[config.mk]
export PLATFORM = asap7
export DESIGN_NAME = decfhs_commit
export DESIGN_NICKNAME = d
export VERILOG_FILES = /design/src/rtl/decfhs_commit.sv
export SDC_FILE = /design/constraint.sdc
export NUM_CORES = 1
export LEC_CHECK = 0
export BUFFER_PORTS_ARGS = -buffer_cell BUFx2_ASAP7_75t_R
export CAP_MARGIN = 40
export CORE_AREA = 1 1 18 25
export CORNER = BC
export DETAILED_ROUTE_END_ITERATION = 10
export DIE_AREA = 0 0 19 26
export PLACE_DENSITY_LB_ADDON = 0.2
export SKIP_LAST_GASP = 1
export SLEW_MARGIN = 20
export SYNTH_ARGS = -nofsm -noshare
export SYNTH_HDL_FRONTEND = slang
export SYNTH_SLANG_ARGS = --single-unit
[constraint.sdc]
# times in ps, capacitances in fF
create_clock -name clk_6M -period 390 [get_ports clk_6M]
set_input_delay 78 -clock clk_6M [delete_from_list [all_inputs] [get_ports clk_6M]]
set_output_delay 78 -clock clk_6M [all_outputs]
set_load 10 [all_outputs]
[src/rtl/decfhs_commit.sv]
`timescale 1ns/1ps
// FHS payload deserializer: shifts 144 decoded bits into a shadow register and
// publishes the FHS fields only after the payload CRC verdict allows it.
module decfhs_commit #(
  parameter int unsigned CRC_TMO       = 4095,
  parameter int unsigned TMO_W         = 12,
  parameter bit          UPDATE_ON_ERR = 1'b0
) (
  input  logic        clk_6M,
  input  logic        rstz,
  input  logic        i_dec_py_st_p,
  input  logic        i_daten,
  input  logic        i_dec_py_period,
  input  logic        i_py_datvalid_p,
  input  logic        i_pydecdatout,
  input  logic        i_rxfhs,
  input  logic        i_crc_done_p,
  input  logic        i_crc_ok,
  output logic [33:0] o_fhs_pbits,
  output logic [23:0] o_fhs_lap,
  output logic        o_fhs_eir,
  output logic [1:0]  o_fhs_sr,
  output logic [1:0]  o_fhs_sp,
  output logic [7:0]  o_fhs_uap,
  output logic [15:0] o_fhs_nap,
  output logic [23:0] o_fhs_cod,
  output logic [2:0]  o_fhs_lt_addr,
  output logic [27:2] o_fhs_clk,
  output logic [2:0]  o_fhs_psm,
  output logic        o_fhs_new_p,
  output logic        o_fhs_err_p,
  output logic [1:0]  o_fhs_errcode,
  output logic        o_fhs_busy
);

  localparam logic [1:0] ST_IDLE  = 2'd0;
  localparam logic [1:0] ST_SHIFT = 2'd1;
  localparam logic [1:0] ST_WAIT  = 2'd2;

  localparam logic [7:0]       NBITS   = 8'd144;
  localparam logic [7:0]       LASTBIT = 8'd143;
  localparam logic [TMO_W-1:0] TMO_LIM = TMO_W'(CRC_TMO);
  localparam bit               TMO_EN  = (CRC_TMO != 0);

  logic [1:0]       r_state;
  logic [143:0]     r_sh;
  logic [7:0]       r_bcnt;
  logic [TMO_W-1:0] r_tmo;
  logic             r_new_p;
  logic             r_err_p;
  logic [1:0]       r_errcode;
  logic [33:0]      r_pbits;
  logic [23:0]      r_lap;
  logic             r_eir;
  logic [1:0]       r_sr;
  logic [1:0]       r_sp;
  logic [7:0]       r_uap;
  logic [15:0]      r_nap;
  logic [23:0]      r_cod;
  logic [2:0]       r_lt_addr;
  logic [25:0]      r_clk;
  logic [2:0]       r_psm;

  logic       w_accept;
  logic [1:0] w_state_d;
  logic       w_clr;
  logic       w_commit;
  logic       w_new;
  logic       w_err;
  logic [1:0] w_code;

  assign w_accept = i_py_datvalid_p & i_daten & i_dec_py_period & i_rxfhs &
                    (r_state == ST_SHIFT) & (r_bcnt < NBITS);

  // A payload start always wins, so a restart never reports an error.
  always_comb begin
    w_state_d = r_state;
    w_clr     = 1'b0;
    w_commit  = 1'b0;
    w_new     = 1'b0;
    w_err     = 1'b0;
    w_code    = 2'd0;
    case (r_state)
      ST_IDLE: begin
        if (i_dec_py_st_p) begin
          w_state_d = ST_SHIFT;
          w_clr     = 1'b1;
        end
      end
      ST_SHIFT: begin
        if (i_dec_py_st_p) begin
          w_clr = 1'b1;
        end else if (i_crc_done_p) begin
          w_state_d = ST_IDLE;
          w_err     = 1'b1;
          w_code    = 2'd2;
        end else if (w_accept && (r_bcnt == LASTBIT)) begin
          w_state_d = ST_WAIT;
        end
      end
      ST_WAIT: begin
        if (i_dec_py_st_p) begin
          w_state_d = ST_SHIFT;
          w_clr     = 1'b1;
        end else if (i_crc_done_p) begin
          w_state_d = ST_IDLE;
          if (i_crc_ok) begin
            w_commit = 1'b1;
            w_new    = 1'b1;
          end else begin
            w_commit = UPDATE_ON_ERR;
            w_err    = 1'b1;
            w_code   = 2'd1;
          end
        end else if (TMO_EN && (r_tmo == TMO_LIM)) begin
          w_state_d = ST_IDLE;
          w_err     = 1'b1;
          w_code    = 2'd3;
        end
      end
      default: w_state_d = ST_IDLE;
    endcase
  end

  always_ff @(posedge clk_6M or negedge rstz) begin
    if (!rstz) begin
      r_state   <= ST_IDLE;
      r_sh      <= '0;
      r_bcnt    <= '0;
      r_tmo     <= '0;
      r_new_p   <= 1'b0;
      r_err_p   <= 1'b0;
      r_errcode <= 2'd0;
    end else begin
      r_state <= w_state_d;
      r_new_p <= w_new;
      r_err_p <= w_err;
      if (w_new || w_err) r_errcode <= w_code;
      if (w_accept) r_sh <= {i_pydecdatout, r_sh[143:1]};
      if (w_clr) begin
        r_bcnt <= '0;
        r_tmo  <= '0;
      end else begin
        if (w_accept) r_bcnt <= r_bcnt + 8'd1;
        if (r_state == ST_WAIT) r_tmo <= r_tmo + TMO_W'(1);
      end
    end
  end

  // Reserved bit sh[59] is intentionally dropped.
  always_ff @(posedge clk_6M or negedge rstz) begin
    if (!rstz) begin
      r_pbits   <= '0;
      r_lap     <= '0;
      r_eir     <= 1'b0;
      r_sr      <= '0;
      r_sp      <= '0;
      r_uap     <= '0;
      r_nap     <= '0;
      r_cod     <= '0;
      r_lt_addr <= '0;
      r_clk     <= '0;
      r_psm     <= '0;
    end else if (w_commit) begin
      r_pbits   <= r_sh[33:0];
      r_lap     <= r_sh[57:34];
      r_eir     <= r_sh[58];
      r_sr      <= r_sh[61:60];
      r_sp      <= r_sh[63:62];
      r_uap     <= r_sh[71:64];
      r_nap     <= r_sh[87:72];
      r_cod     <= r_sh[111:88];
      r_lt_addr <= r_sh[114:112];
      r_clk     <= r_sh[140:115];
      r_psm     <= r_sh[143:141];
    end
  end

  assign o_fhs_pbits   = r_pbits;
  assign o_fhs_lap     = r_lap;
  assign o_fhs_eir     = r_eir;
  assign o_fhs_sr      = r_sr;
  assign o_fhs_sp      = r_sp;
  assign o_fhs_uap     = r_uap;
  assign o_fhs_nap     = r_nap;
  assign o_fhs_cod     = r_cod;
  assign o_fhs_lt_addr = r_lt_addr;
  assign o_fhs_clk     = r_clk;
  assign o_fhs_psm     = r_psm;
  assign o_fhs_new_p   = r_new_p;
  assign o_fhs_err_p   = r_err_p;
  assign o_fhs_errcode = r_errcode;
  assign o_fhs_busy    = (r_state != ST_IDLE);

endmodule

Word-level counts from Yosys, hierarchy flattened
Cells that the tools add are included.
Word-level totals
  word-level logic and storage cells: 74
  flip-flop bits (word level): 313
  output and inout port bits: 148
  input bits: 10
Cells by class
  bitwise gates (word level): 5
  muxes and demuxes: 32
  $lt $le $gt $ge: 1
  reductions and logical operators: 8
  add/subtract/negate cells: 2
  equality and inequality tests: 8
Operators by type and width (count)
  $mux 12: 2
  $mux 2: 12
  $mux 8: 2
  $mux 1: 13
  $add 12x1->12 const B: 1
  $eq 12x12->1 const B: 1
  $add 8x1->8 const B: 1
  $eq 8x8->1 const B: 1
  $lt 8x8->1 const B: 1
  $pmux 2 s3: 1
  $reduce_bool 2->1: 3
  $and 1x1->1: 5
  $ne 2x2->1 const B: 2
  $ne 4x4->1 const B: 1
  $pmux 2 s2: 1
  $reduce_and 4->1: 1
  $ne 3x2->1 const B: 1
  $reduce_or 3->1: 1
  $eq 2x1->1 const B: 1
  $eq 2x2->1 const B: 1
  $logic_not 2->1: 1
  $pmux 1 s2: 1
  $logic_and 1x1->1: 1
  $logic_or 1x1->1: 1

Longest topological paths before layout
Gate-level depths: netlist of the first run.
  depth after elaboration: 10
  mapped depth: 10
  mapped depth without buffers: 7

Worst setup path before layout of the first run
No wires, ideal clock.
  path kind: input-to-reg
  start point: input port i_dec_py_st_p
  end point: register r_cod[10] (netlist: o_fhs_cod[10])
  stages: 9
  setup time: 14.8 ps
  buffers on the path: 2
  arrival time: 205.8 ps
  path slack: 169.4 ps
  required time: 375.2 ps
  cell sequence: INVx1 AND3x4 AND2x4 NAND2x2 INVx3 BUFx12f BUFx12f NAND2x1 OA21x2
Between the ends
  word-level cells in the longest chain between the ends: 2
Ends and longest elaborated chain
  start: declaration: RTL line 11  | input logic i_dec_py_st_p,
  $mux 1: RTL line 102  | if (i_dec_py_st_p) begin
  $mux 1: RTL line 83  | case (r_state)
  end signal: assignment: RTL line 172  | r_cod <= r_sh[111:88];
  end: declaration: RTL line 59  | logic [23:0] r_cod;
No other way between the ends.
A chain may end at the register's enable or synchronous reset.

Worst setup path after layout of the first run
  start point: register r_state[1]
  end point: register r_lap[0] (netlist: o_fhs_lap[0])
Between the ends
  word-level cells in the longest chain between the ends: 2
Ends and longest elaborated chain
  start: declaration: RTL line 45  | logic [1:0] r_state;
  start signal: assignment: RTL line 135  | r_state <= w_state_d;
  $eq 2x2->1: RTL line 83
  $mux 1: RTL line 83
  end signal: assignment: RTL line 166  | r_lap <= r_sh[57:34];
  end: declaration: RTL line 53  | logic [23:0] r_lap;
No other way between the ends.

==> flow_metrics.env, run 1 <==
export IMPL_slew_viol_final=0
export IMPL_clk_pin_slew_ps=15
export IMPL_die_w_um=19
export IMPL_cts_resized=0
export IMPL_final_cell_area_um2=231
export IMPL_worstPathMaxFanout=69
export IMPL_postCtsSetupBuffers=0
export IMPL_synthFlopType="DFFASRHQNx1"
export IMPL_cts_sinks=313
export IMPL_numCtsBuffers=16
export IMPL_rows=88
export IMPL_post_drt_via_cell_ratio=6.29
export IMPL_synth_warnings=1
export IMPL_cellPowerDensity_nw_per_um2=8040
export IMPL_max_slew_margin_pct=49.4
export IMPL_ant_nets=0
export IMPL_status="completed"
export IMPL_yosysTopAreaCell="DFFASRHQNx1"
export IMPL_grt_usage_pct=8.05
export IMPL_power_leakage_nw=125
export IMPL_irDropWorstVdd_uv=3720
export IMPL_pin_count=158
export IMPL_rsz0062_at_grt="no"
export IMPL_routed_wl_um=3280
export IMPL_cp_start_kind="flop"
export IMPL_nNetsFinal=1660
export IMPL_critPathLaunch="r_state[1]$_DFFE_PN0P_"
export IMPL_area_growth_pct=16.0
export IMPL_regToRegStartpoint="r_state[1]$_DFFE_PN0P_"
export IMPL_layout_cells_most_common_list="DFFASRHQNx1, TIEHIx1, BUFx2"
export IMPL_start_util_pct=49.4
export IMPL_synth_area_um2=199
export IMPL_num_antenna_cells=0
export IMPL_r2r_end="o_fhs_lap[0]$_DFFE_PN0P_"
export IMPL_cp_endpoint="o_fhs_lap[0]$_DFFE_PN0P_"
export IMPL_route_detailed_drc=0
export IMPL_ys_seq_area_share_pct=59.6
export IMPL_end_kind="flop"
export IMPL_synth_area_leaders="DFFASRHQNx1, AOI21x1, OA21x2, AND2x2, NAND2x1"
export IMPL_vias=11500
export IMPL_p_total_mw=1.86
export IMPL_cts_path_max_buffers=3
export IMPL_die_area_um2=494
export IMPL_ys_async_sr_fraction_pct=100
export IMPL_cts_hold_buffers_added=0
export IMPL_crit_slowest_cell="DFFASRHQNx1"
export IMPL_die_h_um=26
export IMPL_ys_ff_latch=313
export IMPL_max_clock_freq_mhz=3300
export IMPL_synth_top_area_share_pct=59.6
export IMPL_finClkSkew_ps=6.68
export IMPL_synth_cells=1209
export IMPL_core_area_um2=403
export IMPL_cap_violations=0
export IMPL_wl_per_cell_um=1.79
export IMPL_dr_first_iter_drc_count=299
export IMPL_grt_pass1_vias=10800
export IMPL_drt_pass1_iterations=3
export IMPL_hold_slack_ps=9.82
export IMPL_worstPathRequired_ps=440
export IMPL_min_period_ps=303
export IMPL_grt_overflow_total=0
export IMPL_insertion_delay_ps=68
export IMPL_avgSynthCellArea_um2=0.165
export IMPL_critPathMaxStageDelay_ps=69
export IMPL_cts_tree="done"
export IMPL_cts_max_level=1
export IMPL_fillers=2119
export IMPL_grt_max_degree=80
export IMPL_crit_type="reg -> reg"
export IMPL_worst_slew_pin_slew_ps=162
export IMPL_dpl_hpwl_um=2220
export IMPL_rrSetupSlack_ps=87
export IMPL_crit_path_cell_trace="INVx3 -> AND3x4 -> AND2x4 -> NAND2x2 -> INVx6 -> BUFx6f -> NAND2x1 -> OA21x2"
export IMPL_drive_gt1_share_pct=31.6
export IMPL_clockRootBuffer="BUFx8"
export IMPL_grt_pass1_wl_um=5350
export IMPL_final_setup_tns_ps=0
export IMPL_setup_violations_final=0
export IMPL_hold_class="in -> async"
export IMPL_cp_arrival_ps=353
export IMPL_post_route_period_util_pct=77.8
export IMPL_final_hold_violation_count=0
export IMPL_port_buffers=157
export IMPL_reg2reg_depth=8
export IMPL_place_area_um2=225
export IMPL_place_congestion=0.550
export IMPL_synth_distinct_cells=34
[worst max-delay path, delay by kind of cell (launching register included)]
| family | cells | cell delay [ps] |
|---|---|---|
| flip-flops | 1 | 69 |
| AO/OA/AOI/OAI | 1 | 18 |
| AND/OR/NAND/NOR | 4 | 70 |
| buffers and inverters | 3 | 82 |
[synth_stat cells (all sizes together), types with 6 or more instances]
master       n
AND2       153
AND3        13
AO21         7
AOI21      145
BUF         69
DFFASRHQN  313
INV        162
NAND2      152
OA21       145
OAI21        6
OR3         10
OR4          7
[final cells by class]
type                    instances  area [µm²]  share of cell area, %
clock inverters                 3       0.248                  0.107
well taps                     176        5.13                   2.22
repair buffers                180        14.2                   6.13
multi-input cells             664        66.0                   28.6
flip-flops and latches        313         119                   51.4
tie cells                     313        13.7                   5.93
inverters                     162        7.20                   3.12
clock buffers                  24        5.89                   2.55
[through the flow]
stage / util, % / setup WS, ps / cells
6_report: 57.3 / 86.7 / 1835
2_1_floorplan: - / 169 / 1521
3_3_place_gp: 55.8 / 90.3 / 1808
4_1_cts: 57.3 / 107 / 1835
5_1_grt: 57.3 / 81.2 / 1835
3_5_place_dp: 55.8 / 82.0 / 1808
[how the worst min path moves through the flow]
stage / cells after the start / slack (ps) / end
floorplan: 1 / 37 / o_fhs_errcode[1]$_DFFE_PN0P_
detailed placement: 1 / 38 / o_fhs_errcode[1]$_DFFE_PN0P_
global placement: 1 / 39 / o_fhs_errcode[1]$_DFFE_PN0P_
CTS: 1 / 12 / r_sh[98]$_DFFE_PN0P_
finish: 1 / 10 / o_fhs_cod[9]$_DFFE_PN0P_
global route: 1 / 14 / o_fhs_cod[10]$_DFFE_PN0P_
[state kept, by name (all words and copies together) (netlist names)]
| name | count |
|---|---|
| o_fhs_clk | 26 |
| o_fhs_cod | 24 |
| o_fhs_eir | 1 |
| o_fhs_err_p | 1 |
| o_fhs_errcode | 2 |
| o_fhs_lap | 24 |
| o_fhs_lt_addr | 3 |
| o_fhs_nap | 16 |
| o_fhs_new_p | 1 |
| o_fhs_pbits | 34 |
| o_fhs_psm | 3 |
| o_fhs_sp | 2 |
| o_fhs_sr | 2 |
| o_fhs_uap | 8 |
| r_bcnt | 8 |
| r_sh | 144 |
| r_state | 2 |
| r_tmo | 12 |
[metal layers]
layer	global-route usage (%)	wire length (µm)
M2	18.8	1280
M3	16.9	1640
M4	2.14	276
M5	1.56	76
M6	0	0
M7	0	0
[cell families after synthesis]
logic type      share of synthesized area (%)
simple gates                             15.5
flops                                    59.6
compound gates                           17.1
buf+inv                                  7.26
xor+xnor                                0.483
other cells                            0.0220
[where the power goes]
part	internal [mW]	total, mW	switching (mW)
Clock	0.420	0.823	0.403
Sequential	0.869	0.878	0.00968
Combinational	0.0328	0.156	0.123
Total	1.32	1.86	0.536
Note: power is estimated with default switching activity, not from simulation.
==> run 2, diff against run 1 <==
==> constraint.sdc (replaced) <==
# times in ps, capacitances in fF
create_clock -name clk_6M -period 300 [get_ports clk_6M]
set_input_delay 60 -clock clk_6M [delete_from_list [all_inputs] [get_ports clk_6M]]
set_output_delay 60 -clock clk_6M [all_outputs]
set_load 10 [all_outputs]
==> flow_metrics.env, run 2 (synthesis results as in run 1) <==
export IMPL_slew_viol_final=0
export IMPL_rows=88
export IMPL_die_h_um=26
export IMPL_core_area_um2=403
export IMPL_post_drt_via_cell_ratio=6.36
export IMPL_grt_max_degree=78
export IMPL_p_sw_mw=0.686
export IMPL_worstPathRequired_ps=349
export IMPL_power_share_sequential_pct=47.0
export IMPL_die_area_um2=494
export IMPL_p_total_mw=2.43
export IMPL_grt_pass1_vias=10800
export IMPL_end_kind="flop"
export IMPL_irDropWorstVdd_uv=4730
export IMPL_ant_nets=0
export IMPL_clk_pin_slew_ps=18
export IMPL_post_route_period_util_pct=87.3
export IMPL_place_congestion=0.536
export IMPL_dr_first_iter_drc_count=285
export IMPL_die_w_um=19
export IMPL_layout_cells_most_common_list="DFFASRHQNx1, TIEHIx1, INVx1, BUFx2, AND2x2"
export IMPL_pin_count=158
export IMPL_worst_slew_pin_slew_ps=139
export IMPL_cellPowerDensity_nw_per_um2=10400
export IMPL_final_setup_tns_ps=0
export IMPL_setup_violations_final=0
export IMPL_max_clock_freq_mhz=3820
export IMPL_grt_usage_pct=8.13
export IMPL_grt_overflow_total=0
export IMPL_nNetsFinal=1672
export IMPL_postCtsSetupBuffers=0
export IMPL_cap_violations=0
export IMPL_cts_max_level=1
export IMPL_cp_arrival_ps=311
export IMPL_area_growth_pct=16.9
export IMPL_largest_register="r_sh"
export IMPL_rrSetupSlack_ps=38
export IMPL_min_period_ps=262
export IMPL_status="completed"
export IMPL_final_hold_violation_count=0
export IMPL_vias=11700
export IMPL_clkPwrFrac_pct=44.6
export IMPL_swShare_pct=28.2
export IMPL_hold_class="in -> reg"
export IMPL_drt_pass1_iterations=4
export IMPL_cp_start_kind="flop"
export IMPL_dpl_hpwl_um=2270
export IMPL_route_detailed_drc=0
export IMPL_finClkSkew_ps=8.01
export IMPL_p_int_mw=1.74
export IMPL_largest_register_ffs=144
export IMPL_power_leakage_nw=128
export IMPL_drive_gt1_share_pct=32.0
export IMPL_wl_per_cell_um=1.78
export IMPL_combPwrFrac_pct=8.4
export IMPL_rsz0062_at_grt="no"
export IMPL_crit_type="reg -> reg"
export IMPL_num_antenna_cells=0
export IMPL_cts_path_max_buffers=3
export IMPL_start_util_pct=49.4
export IMPL_numCtsBuffers=16
export IMPL_cts_tree="done"
export IMPL_cts_sinks=313
export IMPL_grt_pass1_wl_um=5420
export IMPL_clockRootBuffer="BUFx8"
export IMPL_max_slew_margin_pct=56.5
export IMPL_insertion_delay_ps=69
export IMPL_port_buffers=157
export IMPL_worstPathMaxFanout=61
export IMPL_cts_resized=0
export IMPL_routed_wl_um=3290
-- run 2: changes by cell type in the layout (fill, tap and decap cells not counted) --
| cell | previous run | this run |
|---|---|---|
| BUFx8 | 5 | 3 |
| INVx4 | 2 | 1 |
| BUFx12 | 1 | 4 |
| BUFx3 | 12 | 13 |
| BUFx2 | 160 | 159 |
| BUFx6f | 12 | 22 |
| INVx3 | 2 | 1 |
-- run 2: critical path, cell delays in order, from the launching register on --
cell         delay [ps]
DFFASRHQNx1          64
AND3x4               33
AND2x4               16
NAND2x2              12
INVx6                22
BUFx6f               38
NAND2x1              11
OA21x2               17
-- run 2: what timing repair did --
item,4_1_cts,5_1_grt
hold buffers,0,1
endpoints found under the hold margin,0,3
endpoints found under the setup margin,0,0
-- run 2: path summary, 6_finish.rpt --
| kind | from | endpoint | cells past startpoint |
|---|---|---|---|
| worst max-delay path | r_state[0]$_DFFE_PN0P_ | o_fhs_pbits[24]$_DFFE_PN0P_ | 7 |
| worst min-delay path | i_crc_ok | o_fhs_err_p$_DFF_PN0_ | 2 |
| worst max register to register | r_state[0]$_DFFE_PN0P_ | o_fhs_pbits[24]$_DFFE_PN0P_ | 7 |
| worst min register to register | r_sh[59]$_DFFE_PN0P_ | r_sh[59]$_DFFE_PN0P_ | 1 |
| max in group asynchronous | rstz | o_fhs_pbits[26]$_DFFE_PN0P_ | 3 |
| min in group asynchronous | rstz | o_fhs_cod[9]$_DFFE_PN0P_ | 2 |
-- run 2: layer usage --
| layer | vias to the layer above | track usage, % | part of all wire, % | wire, µm |
|---|---|---|---|---|
| M7 | - | 0 | 0 | 0 |
| M4 | 88 | 2.04 | 8.1 | 265 |
| M6 | 0 | 0 | 0 | 0 |
| M1 | 4366 | - | - | - |
| M2 | 6794 | 19.4 | 39 | 1270 |
| M5 | 0 | 1.52 | 2.5 | 81 |
| M3 | 489 | 17.0 | 51 | 1670 |
-- run 2: stage by stage --
stage / utilization [%] / instance area [µm²] / hold slack (ps) / instances / worst slack, ps
final: 57.8 / 233 / 0.629 / 1844 / 38.0
after global routing: 57.8 / 233 / 1.48 / 1844 / 29.5
after CTS: 57.7 / 233 / 0.580 / 1843 / 45.1
after detailed placement: 56.2 / 226 / 38.7 / 1819 / 26.2
after global placement: 56.2 / 226 / 39.1 / 1819 / 28.9
after floorplan: - / 213 / 36.9 / 1521 / 97.4
-- run 2: final cells by class --
| class | count | area [µm²] |
|---|---|---|
| Fill cell | 2168 | 170 |
| Sequential cell | 313 | 119 |
| Multi-Input combinational cell | 664 | 66.0 |
| Timing Repair Buffer | 192 | 15.8 |
| Tie cell | 313 | 13.7 |
| Inverter | 162 | 7.20 |
| Clock buffer | 23 | 6.09 |
| Tap cell | 176 | 5.13 |
| Clock inverter | 1 | 0.0875 |
-- run 2: power groups by stage --
stage | clock network [mW] | registers, mW | logic [mW]
4_1_cts | 1.10 | 1.14 | 0.205
2_1_floorplan | 0 | 1.17 | 0.144
3_5_place_dp | 0 | 1.17 | 0.205
5_1_grt | 1.14 | 1.14 | 0.217
3_3_place_gp | 0 | 1.17 | 0.204
6_report | 1.08 | 1.14 | 0.205
